`src/rtl/operand_fetch_unit.sv`:
```
// Operand fetch stage: reads two sources from the register set, forwards the
// in-flight writeback, stalls on scoreboard hazards and registers the bundle for execute.
module operand_fetch_unit #(
    parameter int DATA_W = 32,
    parameter int ADDR_W = 4,
    parameter int NREGS  = 16,
    parameter int OPC_W  = 8
) (
    input  logic              clk,
    input  logic              reset,
    input  logic              in_valid,
    output logic              in_ready,
    input  logic [OPC_W-1:0]  in_opcode,
    input  logic [ADDR_W-1:0] in_rs1,
    input  logic [ADDR_W-1:0] in_rs2,
    input  logic [ADDR_W-1:0] in_rd,
    input  logic              in_use_rs1,
    input  logic              in_use_rs2,
    input  logic              in_wr_rd,
    output logic [ADDR_W-1:0] rf_raddr1,
    output logic [ADDR_W-1:0] rf_raddr2,
    input  logic [DATA_W-1:0] rf_rdata1,
    input  logic [DATA_W-1:0] rf_rdata2,
    input  logic              wb_en,
    input  logic [ADDR_W-1:0] wb_addr,
    input  logic [DATA_W-1:0] wb_data,
    output logic              out_valid,
    input  logic              out_ready,
    output logic [OPC_W-1:0]  out_opcode,
    output logic [DATA_W-1:0] out_a,
    output logic [DATA_W-1:0] out_b,
    output logic [ADDR_W-1:0] out_rd,
    output logic              out_wr_rd,
    output logic [15:0]       stall_cnt
);

    logic [NREGS-1:0]  pending;
    logic [NREGS-1:0]  pending_next;
    logic              bypass1;
    logic              bypass2;
    logic              haz1;
    logic              haz2;
    logic              hazard;
    logic              out_free;
    logic              accept;
    logic [DATA_W-1:0] src_a;
    logic [DATA_W-1:0] src_b;

    assign rf_raddr1 = in_rs1;
    assign rf_raddr2 = in_rs2;

    // The register set write lands at this edge, so a same-cycle writeback must be forwarded.
    assign bypass1 = wb_en && (wb_addr == in_rs1);
    assign bypass2 = wb_en && (wb_addr == in_rs2);

    assign src_a = !in_use_rs1 ? '0 : (bypass1 ? wb_data : rf_rdata1);
    assign src_b = !in_use_rs2 ? '0 : (bypass2 ? wb_data : rf_rdata2);

    assign haz1   = in_use_rs1 && pending[in_rs1] && !bypass1;
    assign haz2   = in_use_rs2 && pending[in_rs2] && !bypass2;
    assign hazard = haz1 || haz2;

    assign out_free = !out_valid || out_ready;
    assign in_ready = out_free && !hazard;
    assign accept   = in_valid && in_ready;

    // Clear before set so a new producer of the same register stays outstanding.
    always_comb begin
        pending_next = pending;
        if (wb_en) begin
            pending_next[wb_addr] = 1'b0;
        end
        if (accept && in_wr_rd) begin
            pending_next[in_rd] = 1'b1;
        end
    end

    always_ff @(posedge clk or posedge reset) begin
        if (reset) begin
            pending <= '0;
        end else begin
            pending <= pending_next;
        end
    end

    always_ff @(posedge clk or posedge reset) begin
        if (reset) begin
            out_valid  <= 1'b0;
            out_opcode <= '0;
            out_a      <= '0;
            out_b      <= '0;
            out_rd     <= '0;
            out_wr_rd  <= 1'b0;
        end else if (accept) begin
            out_valid  <= 1'b1;
            out_opcode <= in_opcode;
            out_a      <= src_a;
            out_b      <= src_b;
            out_rd     <= in_rd;
            out_wr_rd  <= in_wr_rd;
        end else if (out_valid && out_ready) begin
            out_valid  <= 1'b0;
        end
    end

    // Only cycles lost to hazards count; back-pressure from execute does not.
    always_ff @(posedge clk or posedge reset) begin
        if (reset) begin
            stall_cnt <= '0;
        end else if (in_valid && out_free && hazard && (stall_cnt != 16'hFFFF)) begin
            stall_cnt <= stall_cnt + 16'd1;
        end
    end

endmodule
```
`config.mk`:
```
export PLATFORM = ihp-sg13g2
export DESIGN_NAME = operand_fetch_unit
export DESIGN_NICKNAME = d
export VERILOG_FILES = /design/src/rtl/operand_fetch_unit.sv
export SDC_FILE = /design/constraint.sdc
export NUM_CORES = 1
export LEC_CHECK = 0
export ABC_CLOCK_PERIOD_IN_PS = 4400
export BUFFER_PORTS_ARGS = -buffer_cell sg13g2_buf_2
export CORE_AREA = 20 20 155 158
export CTS_CLUSTER_SIZE = 4
export DETAILED_ROUTE_END_ITERATION = 12
export DIE_AREA = 0 0 175 178
export MAX_ROUTING_LAYER = Metal4
export PLACE_DENSITY = 0.87
export SYNTH_ARGS = -nofsm -noshare
export SYNTH_HDL_FRONTEND = slang
export SYNTH_SLANG_ARGS = --single-unit
```
`constraint.sdc`:
```
create_clock -name clk -period 4.4 [get_ports clk]
set_input_delay 0.44 -clock clk [delete_from_list [all_inputs] [get_ports clk]]
set_output_delay 0.44 -clock clk [all_outputs]
set_load 0.01 [all_outputs]
```
==> impl_metrics.toml, run 1 <==
[global_routing]
grt_pass1_wl_mm = 37.4
track_usage_pct = 14.8
grt-ovfl-total = 0
grt_pass1_vias = 5058
antenna_found_initial = 0
grt_max_degree = 17

[clocking]
clk_latency_ns = 0.33
clkTransAtPathRegs_ns = 0.04
cts_buffer_depth = 2
cts_tree = "built"
clockRootBuffer = "buf_4"
clock-sinks = 110
cts_resized = 0
cts_buffers = 17
cts_max_level = 4
hold_buffers = 0
postCtsSetupBuffers = 0

[synth]
synth_nets = 648
ys_ff_latch = 110
syn_inst = 520
synth_area_per_cell_um2 = 18.6
yosys_warnings = 1
synth.yosys.seq_area_share_pct = 55.8
syn_area_um2 = 9660
synth.distinct_cells = 31

[place]
place_inst = 760
routabilityCongestion = 0.775
preCtsSetupSlack_ns = 1.87
dp_hpwl_mm = 21.2
portBuffers = 230
postPlaceCellArea_um2 = 11700

[detailed_routing]
drt_pass1_iterations = 4
drt_iter0_drc = 340
num_vias = 5084
drt_wl_total_mm = 25.3
antenna_left = 0
wl_per_cell_um = 32.5
viasPerCell = 6.53
drc = 0

[floorplan]
io_pins = 231
die-height_um = 178
fp-row-count = 35
die_area_um2 = 31200
coreArea_um2 = 17800
start_util_pct = 54.3
die_x_um = 175
n_tap_cell = 0

[critical_path]
end_kind = "flop"
startpoint = "in_rs2[2]"
r2r-start = "pending[2]"
r2r_setup_slack_ns = 2.31
start_kind = "primary input"
cp.arrival_ns = 2.40
critPathRequiredTime_ns = 4.60
crit_fanout = 8
rr_endpoint = "out_b[11]"
worstRegToRegCells = 11
worstSetupPathType = "in2reg"

[power_and_ir_drop]
report.power.total_mw = 2.62
peakVddDrop_uv = 3090
p_leak_nw = 436
p_per_area_nw_per_um2 = 216

[job]
drv_cap = 0

[sta]
period_needed_ns = 2.20
slew_headroom_pct = 86.4
finalClockSkew_ns = 0.00433
timing.final.ws_setup_ns = 2.20
finalSetupTns_ns = 0
grt_setup_unrepaired = "false"
worstMarginPinSlew_ns = 0.342
hold-worst-slack_ns = 0.284
finalSetupViolations = 0
period_share_pct = 50.1
fanout_violations = 1
hold_violations = 0
finalMaxSlewViolations = 0
fmax_mhz = 454

[hold_path]
hold_depth = 2
hold_path_class = "reg2reg"
min_to = "out_b[9]"
hold_start = "out_b[9]"

[run_status]
status = "finished with violations"
violations = "fanout limit"

[final_layout]
final_common_cell = "buf_2"
stdcell_area_um2 = 12100
finalNonFillerCells = 779
diodes = 0
finish.net_count = 907
utilization_pct = 68.2
layout_common_cells = "buf_2 (230), dfrbpq_1 (110), o21ai_1 (97)"
layout-drive-gt1-share_pct = 32.6
area_delta_synth_final_pct = 25.6
[critical path, cell delays in order]
cell	delay, ns
buf_2	0.15
mux2_1	0.21
mux4_1	0.18
nand2b_1	0.10
nand3_1	0.07
nand3_1	0.31
buf_1	0.21
buf_1	0.14
buf_1	0.16
buf_1	0.16
buf_1	0.16
o21ai_1	0.12
[sequential cells by signal, indices dropped and copies added, names as in the netlist]
| register | count |
|---|---|
| out_a | 32 |
| out_b | 32 |
| out_opcode | 8 |
| out_rd | 4 |
| out_valid | 1 |
| out_wr_rd | 1 |
| pending | 16 |
| stall_cnt | 16 |
[per-layer routing]
| layer | vias to the layer above | share of wire [%] | GRT usage [%] | wire, um |
|---|---|---|---|---|
| Metal1 | 2482 | - | - | - |
| Metal2 | 2429 | 53 | 27.9 | 13500 |
| Metal3 | 173 | 43 | 16.2 | 11000 |
| Metal4 | 0 | 3.3 | 0.0295 | 847 |
| Metal5 | - | 0 | - | 0 |
[layout make-up]
cell class                      instances  area (um^2)
Clock buffer                           17          392
Clock inverter                          2         10.9
Fill cell                             845         5650
Inverter                                4         21.8
Multi-Input combinational cell        356         3790
Sequential cell                       110         5390
Timing Repair Buffer                  290         2520
[cell families (layout without fill, tap and decap cells)]
group / count (synthesis) / count (layout) / synth area share (%)
AND/OR/NAND/NOR: 141 / 141 / 12.5
flip-flops: 110 / 110 / 55.8
AO/OA/AOI/OAI: 164 / 164 / 16.7
XOR/XNOR: 21 / 21 / 3.16
buffers and inverters: 54 / 313 / 4.92
multiplexers: 30 / 30 / 6.88
[power by group]
| part | internal (mW) | switching, mW |
|---|---|---|
| Sequential | 1.59 | 0.0762 |
| Clock | 0.276 | 0.228 |
| Combinational | 0.212 | 0.242 |
| Total | 2.07 | 0.547 |
[synthesized netlist by cell type]
library cell | count | area, um^2
a21o_1 | 1 | 12.7
a21oi_2 | 2 | 29.0
a22oi_1 | 64 | 694
and2_1 | 6 | 54.4
and2_2 | 1 | 10.9
and3_1 | 2 | 25.4
and3_2 | 1 | 12.7
and4_1 | 2 | 29.0
buf_1 | 28 | 203
buf_2 | 16 | 145
buf_4 | 4 | 58.1
buf_8 | 2 | 47.2
dfrbpq_1 | 110 | 5390
inv_1 | 4 | 21.8
mux2_1 | 24 | 435
mux4_1 | 6 | 229
nand2_1 | 76 | 552
nand2b_1 | 8 | 72.6
nand3_1 | 13 | 118
nand3b_1 | 4 | 50.8
nand4_1 | 3 | 32.7
nor2_1 | 3 | 21.8
nor2_2 | 1 | 10.9
nor2b_1 | 3 | 27.2
nor3_1 | 8 | 72.6
nor3_2 | 2 | 32.7
nor4_1 | 5 | 54.4
o21ai_1 | 97 | 880
or2_1 | 3 | 27.2
xnor2_1 | 4 | 58.1
xor2_1 | 17 | 247
[worst max-delay path by stage]
stage,endpoint,slack (ns)
floorplan,out_a[0],1.86
global placement,out_a[11],2.04
detailed placement,out_b[11],1.87
CTS,out_b[11],2.23
global route,out_b[11],2.09
finish,out_b[11],2.20
Power figures use the tool's default switching activity.
==> run 2, diff against run 1 <==
==> config.mk (replaced) <==
export PLATFORM = ihp-sg13g2
export DESIGN_NAME = operand_fetch_unit
export DESIGN_NICKNAME = d
export VERILOG_FILES = /design/src/rtl/operand_fetch_unit.sv
export SDC_FILE = /design/constraint.sdc
export NUM_CORES = 1
export LEC_CHECK = 0
export ABC_CLOCK_PERIOD_IN_PS = 1900
export BUFFER_PORTS_ARGS = -buffer_cell sg13g2_buf_2
export CORE_AREA = 20 20 168 171
export CTS_CLUSTER_SIZE = 4
export DETAILED_ROUTE_END_ITERATION = 12
export DIE_AREA = 0 0 188 191
export MAX_ROUTING_LAYER = Metal4
export PLACE_DENSITY = 0.77
export SYNTH_ARGS = -nofsm -noshare
export SYNTH_HDL_FRONTEND = slang
export SYNTH_SLANG_ARGS = --single-unit
==> constraint.sdc (replaced) <==
create_clock -name clk -period 1.9 [get_ports clk]
set_input_delay 0.19 -clock clk [delete_from_list [all_inputs] [get_ports clk]]
set_output_delay 0.19 -clock clk [all_outputs]
set_load 0.01 [all_outputs]
==> impl_metrics.toml, run 2 (same netlist as run 1, synthesis figures left out) <==
[run_status]
status = "finished with violations"
violations = "fanout limit"

[detailed_routing]
antenna_left = 0
drc = 0
drt_pass1_iterations = 4
drt_wl_total_mm = 25.6
drt_iter0_drc = 284
wl_per_cell_um = 32.6
viasPerCell = 6.35
num_vias = 4991

[final_layout]
layout_common_cells = "buf_2 (234), dfrbpq_1 (110), o21ai_1 (97)"
reg_top3 = "out_a x32, out_b x32"
stdcell_area_um2 = 12600
layout-drive-gt1-share_pct = 33.2
diodes = 0
finish.net_count = 914
area_delta_synth_final_pct = 30.1
final_common_cell = "buf_2"

[clocking]
clk_latency_ns = 0.29
clkTransAtPathRegs_ns = 0.03
cts_max_level = 4
cts_buffers = 17
hold_buffers = 0
clockRootBuffer = "buf_8"
postCtsSetupBuffers = 0
cts_buffer_depth = 2
cts_resized = 0
cts_tree = "built"
clock-sinks = 110

[global_routing]
grt_max_degree = 17
track_usage_pct = 13.0
grt_pass1_vias = 5211
antenna_found_initial = 0
grt_pass1_wl_mm = 37.9
grt-ovfl-total = 0

[sta]
fmax_mhz = 617
worstMarginPinSlew_ns = 0.298
finalSetupTns_ns = 0
finalSetupViolations = 0
finalMaxSlewViolations = 0
fanout_violations = 1
period_share_pct = 85.3
timing.final.ws_setup_ns = 0.279
finalClockSkew_ns = 0.00242
slew_headroom_pct = 88.1
hold_violations = 0
hold-worst-slack_ns = 0.0888
grt_setup_unrepaired = "false"
period_needed_ns = 1.62

[critical_path]
start_kind = "flop"
rr_endpoint = "stall_cnt[12]"
critPathRequiredTime_ns = 2.06
r2r_setup_slack_ns = 0.28
cp.arrival_ns = 1.78
startpoint = "stall_cnt[3]"
critPathCapture = "stall_cnt[12]"
crit_fanout = 8
worstSetupPathType = "reg2reg"
worstRegToRegCells = 7
r2r-start = "stall_cnt[3]"
end_kind = "flop"

[power_and_ir_drop]
swShare_pct = 20.0
p_per_area_nw_per_um2 = 542
p_seq_share_pct = 56.7
report.power.total_mw = 6.80
peakVddDrop_uv = 10600
p_leak_nw = 666
p_int_mw = 5.44
switching_power_mw = 1.36
clkPwrFrac_pct = 27.8
pwr-share-comb_pct = 15.5

[floorplan]
fp-row-count = 39
die-height_um = 191
coreArea_um2 = 21800
die_x_um = 188
io_pins = 231
n_tap_cell = 0
die_area_um2 = 35900
start_util_pct = 44.3

[place]
portBuffers = 230
routabilityCongestion = 0.796
dp_hpwl_mm = 21.4
preCtsSetupSlack_ns = 0.100
postPlaceCellArea_um2 = 11800

[hold_path]
hold_path_class = "in2reg"
hold_start = "in_opcode[0]"

[job]
drv_cap = 0
-- run 2: changes by cell type in the layout (fill, tap and decap cells not counted) --
cell | previous run | this run
buf_4 | 1 | 2
buf_8 | 16 | 1
buf_1 | 60 | 61
inv_1 | 6 | 5
inv_2 | 0 | 1
buf_2 | 230 | 234
buf_16 | 0 | 16
-- run 2: per-layer routing --
layer   global-route usage (%)  vias up  wire [um]
Metal5                       -        -          0
Metal4                   0.252        0        735
Metal1                       -     2492          -
Metal2                    23.7     2364      13700
Metal3                    14.5      135      11200
-- run 2: final cells by class --
cell class / count / area [um^2]
Clock buffer: 17 / 749
Clock inverter: 2 / 10.9
Fill cell: 1160 / 9240
Inverter: 4 / 23.6
Multi-Input combinational cell: 356 / 3790
Sequential cell: 110 / 5390
Timing Repair Buffer: 297 / 2590
-- run 2: stage by stage --
stage	instances	utilization [%]
6_report	786	57.6
4_1_cts	786	57.6
2_1_floorplan	520	-
3_3_place_gp	767	54.1
5_1_grt	786	57.6
3_5_place_dp	767	54.1
-- run 2: power groups by stage --
stage	registers [mW]	logic, mW	clock network (mW)
floorplan	3.92	0.456	0
global placement	3.86	1.03	0
detailed placement	3.88	1.06	0
CTS	3.86	1.06	1.92
global route	3.89	1.15	2.01
finish	3.86	1.06	1.89
-- run 2: critical path: stages, from the launching register on --
cell      delay (ns)
dfrbpq_1        0.24
and4_1          0.20
and4_1          0.23
nand4_1         0.26
nor2_2          0.22
buf_1           0.17
nor4_1          0.07
xor2_1          0.11
-- run 2: worst min-delay path by stage --
stage	cells past startpoint	slack (ns)	endpoint
floorplan	2	0.28	pending[12]
global placement	2	0.27	out_a[17]
detailed placement	2	0.28	out_b[2]
CTS	2	0.07	out_opcode[0]
global route	2	0.07	out_opcode[0]
finish	2	0.09	out_opcode[0]
==> run 3, diff against run 2 <==
==> config.mk (replaced) <==
export PLATFORM = ihp-sg13g2
export DESIGN_NAME = operand_fetch_unit
export DESIGN_NICKNAME = d
export VERILOG_FILES = /design/src/rtl/operand_fetch_unit.sv
export SDC_FILE = /design/constraint.sdc
export NUM_CORES = 1
export LEC_CHECK = 0
export ABC_CLOCK_PERIOD_IN_PS = 1500
export BUFFER_PORTS_ARGS = -buffer_cell sg13g2_buf_2
export CORE_AREA = 20 20 160 163
export CTS_CLUSTER_SIZE = 4
export DETAILED_ROUTE_END_ITERATION = 12
export DIE_AREA = 0 0 180 183
export MAX_ROUTING_LAYER = Metal4
export PLACE_DENSITY = 0.81
export SYNTH_ARGS = -nofsm -noshare
export SYNTH_HDL_FRONTEND = slang
export SYNTH_SLANG_ARGS = --single-unit
==> constraint.sdc (replaced) <==
create_clock -name clk -period 1.5 [get_ports clk]
set_input_delay 0.15 -clock clk [delete_from_list [all_inputs] [get_ports clk]]
set_output_delay 0.15 -clock clk [all_outputs]
set_load 0.01 [all_outputs]
==> impl_metrics.toml, run 3 (same netlist as run 1, synthesis figures left out) <==
[clocking]
cts_tree = "built"
clockRootBuffer = "buf_8"
cts_buffer_depth = 2
cts_buffers = 17
clk_latency_ns = 0.29
hold_buffers = 0
clkTransAtPathRegs_ns = 0.03
cts_max_level = 4
clock-sinks = 110

[detailed_routing]
wl_per_cell_um = 32.5
drt_pass1_iterations = 5
drt_wl_total_mm = 26.5
drt_iter0_drc = 362
drc = 0
antenna_left = 0
viasPerCell = 6.34
num_vias = 5182

[sta]
slew_headroom_pct = 89.1
fmax_mhz = 652
grt_setup_unrepaired = "true"
hold_violations = 0
finalMaxSlewViolations = 0
worstMarginPinSlew_ns = 0.272
finalClockSkew_ns = 0.00751
fanout_violations = 1
period_share_pct = 102
finalSetupViolations = 1
timing.final.ws_setup_ns = -0.0327
period_needed_ns = 1.53

[floorplan]
fp-row-count = 37
coreArea_um2 = 19500
start_util_pct = 49.4
die-height_um = 183
io_pins = 231
n_tap_cell = 0
die_x_um = 180
die_area_um2 = 32900

[global_routing]
grt_max_degree = 17
track_usage_pct = 14.3
antenna_found_initial = 0
grt_pass1_wl_mm = 38.3
grt_pass1_vias = 5193
grt-ovfl-total = 0

[place]
routabilityCongestion = 0.807
preCtsSetupSlack_ns = -0.0750
postPlaceCellArea_um2 = 12200
portBuffers = 230
dp_hpwl_mm = 21.4

[final_layout]
final_common_cell = "buf_2"
layout-drive-gt1-share_pct = 39.7
fillers = 846
finish.net_count = 945
area_delta_synth_final_pct = 40.6
stdcell_area_um2 = 13600
regArea_um2 = 5410
layout_common_cells = "buf_2 (244), dfrbpq_1 (100), o21ai_1 (97)"
reg_top3 = "out_a x32, out_b x32"
multi_input_area_um2 = 3880
diodes = 0

[critical_path]
cp.arrival_ns = 1.38
start_kind = "flop"
crit_fanout = 3
critPathRequiredTime_ns = 1.35
worstSetupPathType = "reg2out"
end_kind = "primary output"

[power_and_ir_drop]
clkPwrFrac_pct = 27.1
p_per_area_nw_per_um2 = 656
p_seq_share_pct = 55.0
switching_power_mw = 1.80
p_int_mw = 7.10
p_leak_nw = 499
peakVddDrop_uv = 34000
swShare_pct = 20.2
pwr-share-comb_pct = 18.0

[hold_path]
hold_path_class = "in2reg"

[run_status]
status = "finished with violations"
violations = "fanout limit, setup timing"

[job]
drv_cap = 0
==> run 3: timing repair <==
item	in CTS	in global routing
pin swaps	2	27
endpoints found under the setup margin	1	83
gates resized for setup	10	59
setup buffers	4	6
==> run 3: final timing paths <==
check | from | end | slack (ns) | depth (start not counted)
max in group asynchronous | reset | out_a[17] | 0.89 | 4
min in group asynchronous | reset | out_a[9] | 0.13 | 2
worst max-delay path | pending[6] | in_ready | -0.03 | 9
worst max register to register | pending[5] | out_a[17] | 0.01 | 10
worst min-delay path | in_opcode[5] | out_opcode[5] | 0.05 | 2
worst min register to register | out_b[3] | out_b[3] | 0.28 | 2
==> run 3: stage by stage <==
stage	instances	hold slack (ns)	setup TNS, ns	power [mW]	utilization, %
2_1_floorplan	520	0.279	0	5.54	-
3_3_place_gp	788	0.272	-0.0570	6.26	62.3
3_5_place_dp	788	0.276	-2.07	6.32	62.3
4_1_cts	811	0.0364	-0.0587	8.75	66.5
5_1_grt	817	0.0371	-1.01	9.19	69.5
6_report	817	0.0509	-0.0327	8.90	69.5
==> run 3: cell type report <==
| cell class | instances | area share, % |
|---|---|---|
| Timing Repair Buffer | 328 | 25.8 |
| Multi-Input combinational cell | 356 | 28.6 |
| Inverter | 4 | 0.174 |
| Clock buffer | 17 | 5.52 |
| Sequential cell | 110 | 39.8 |
| Clock inverter | 2 | 0.0802 |
==> run 3: metal layers <==
metal	GRT usage [%]	routed length (um)	part of all wire (%)
Metal5	-	0	0
Metal4	0.290	1030	3.9
Metal3	15.6	11100	42
Metal2	26.6	14400	54
==> run 3: critical path, cell delays in order (launching register included) <==
cell and delay, ns:
dfrbpq_2 0.20, mux2_1 0.12, mux4_1 0.19, or2_1 0.10, nand3_1 0.06, and2_2 0.13
buf_8 0.08, buf_8 0.06, and2_1 0.07, buf_2 0.08
==> run 3: power groups by stage <==
stage                     Sequential, mW  Combinational, mW  Clock (mW)
after floorplan                     4.96              0.578           0
after global placement              4.89               1.37           0
after detailed placement            4.91               1.41           0
after CTS                           4.88               1.43        2.43
after global routing                4.93               1.72        2.54
final                               4.89               1.60        2.41
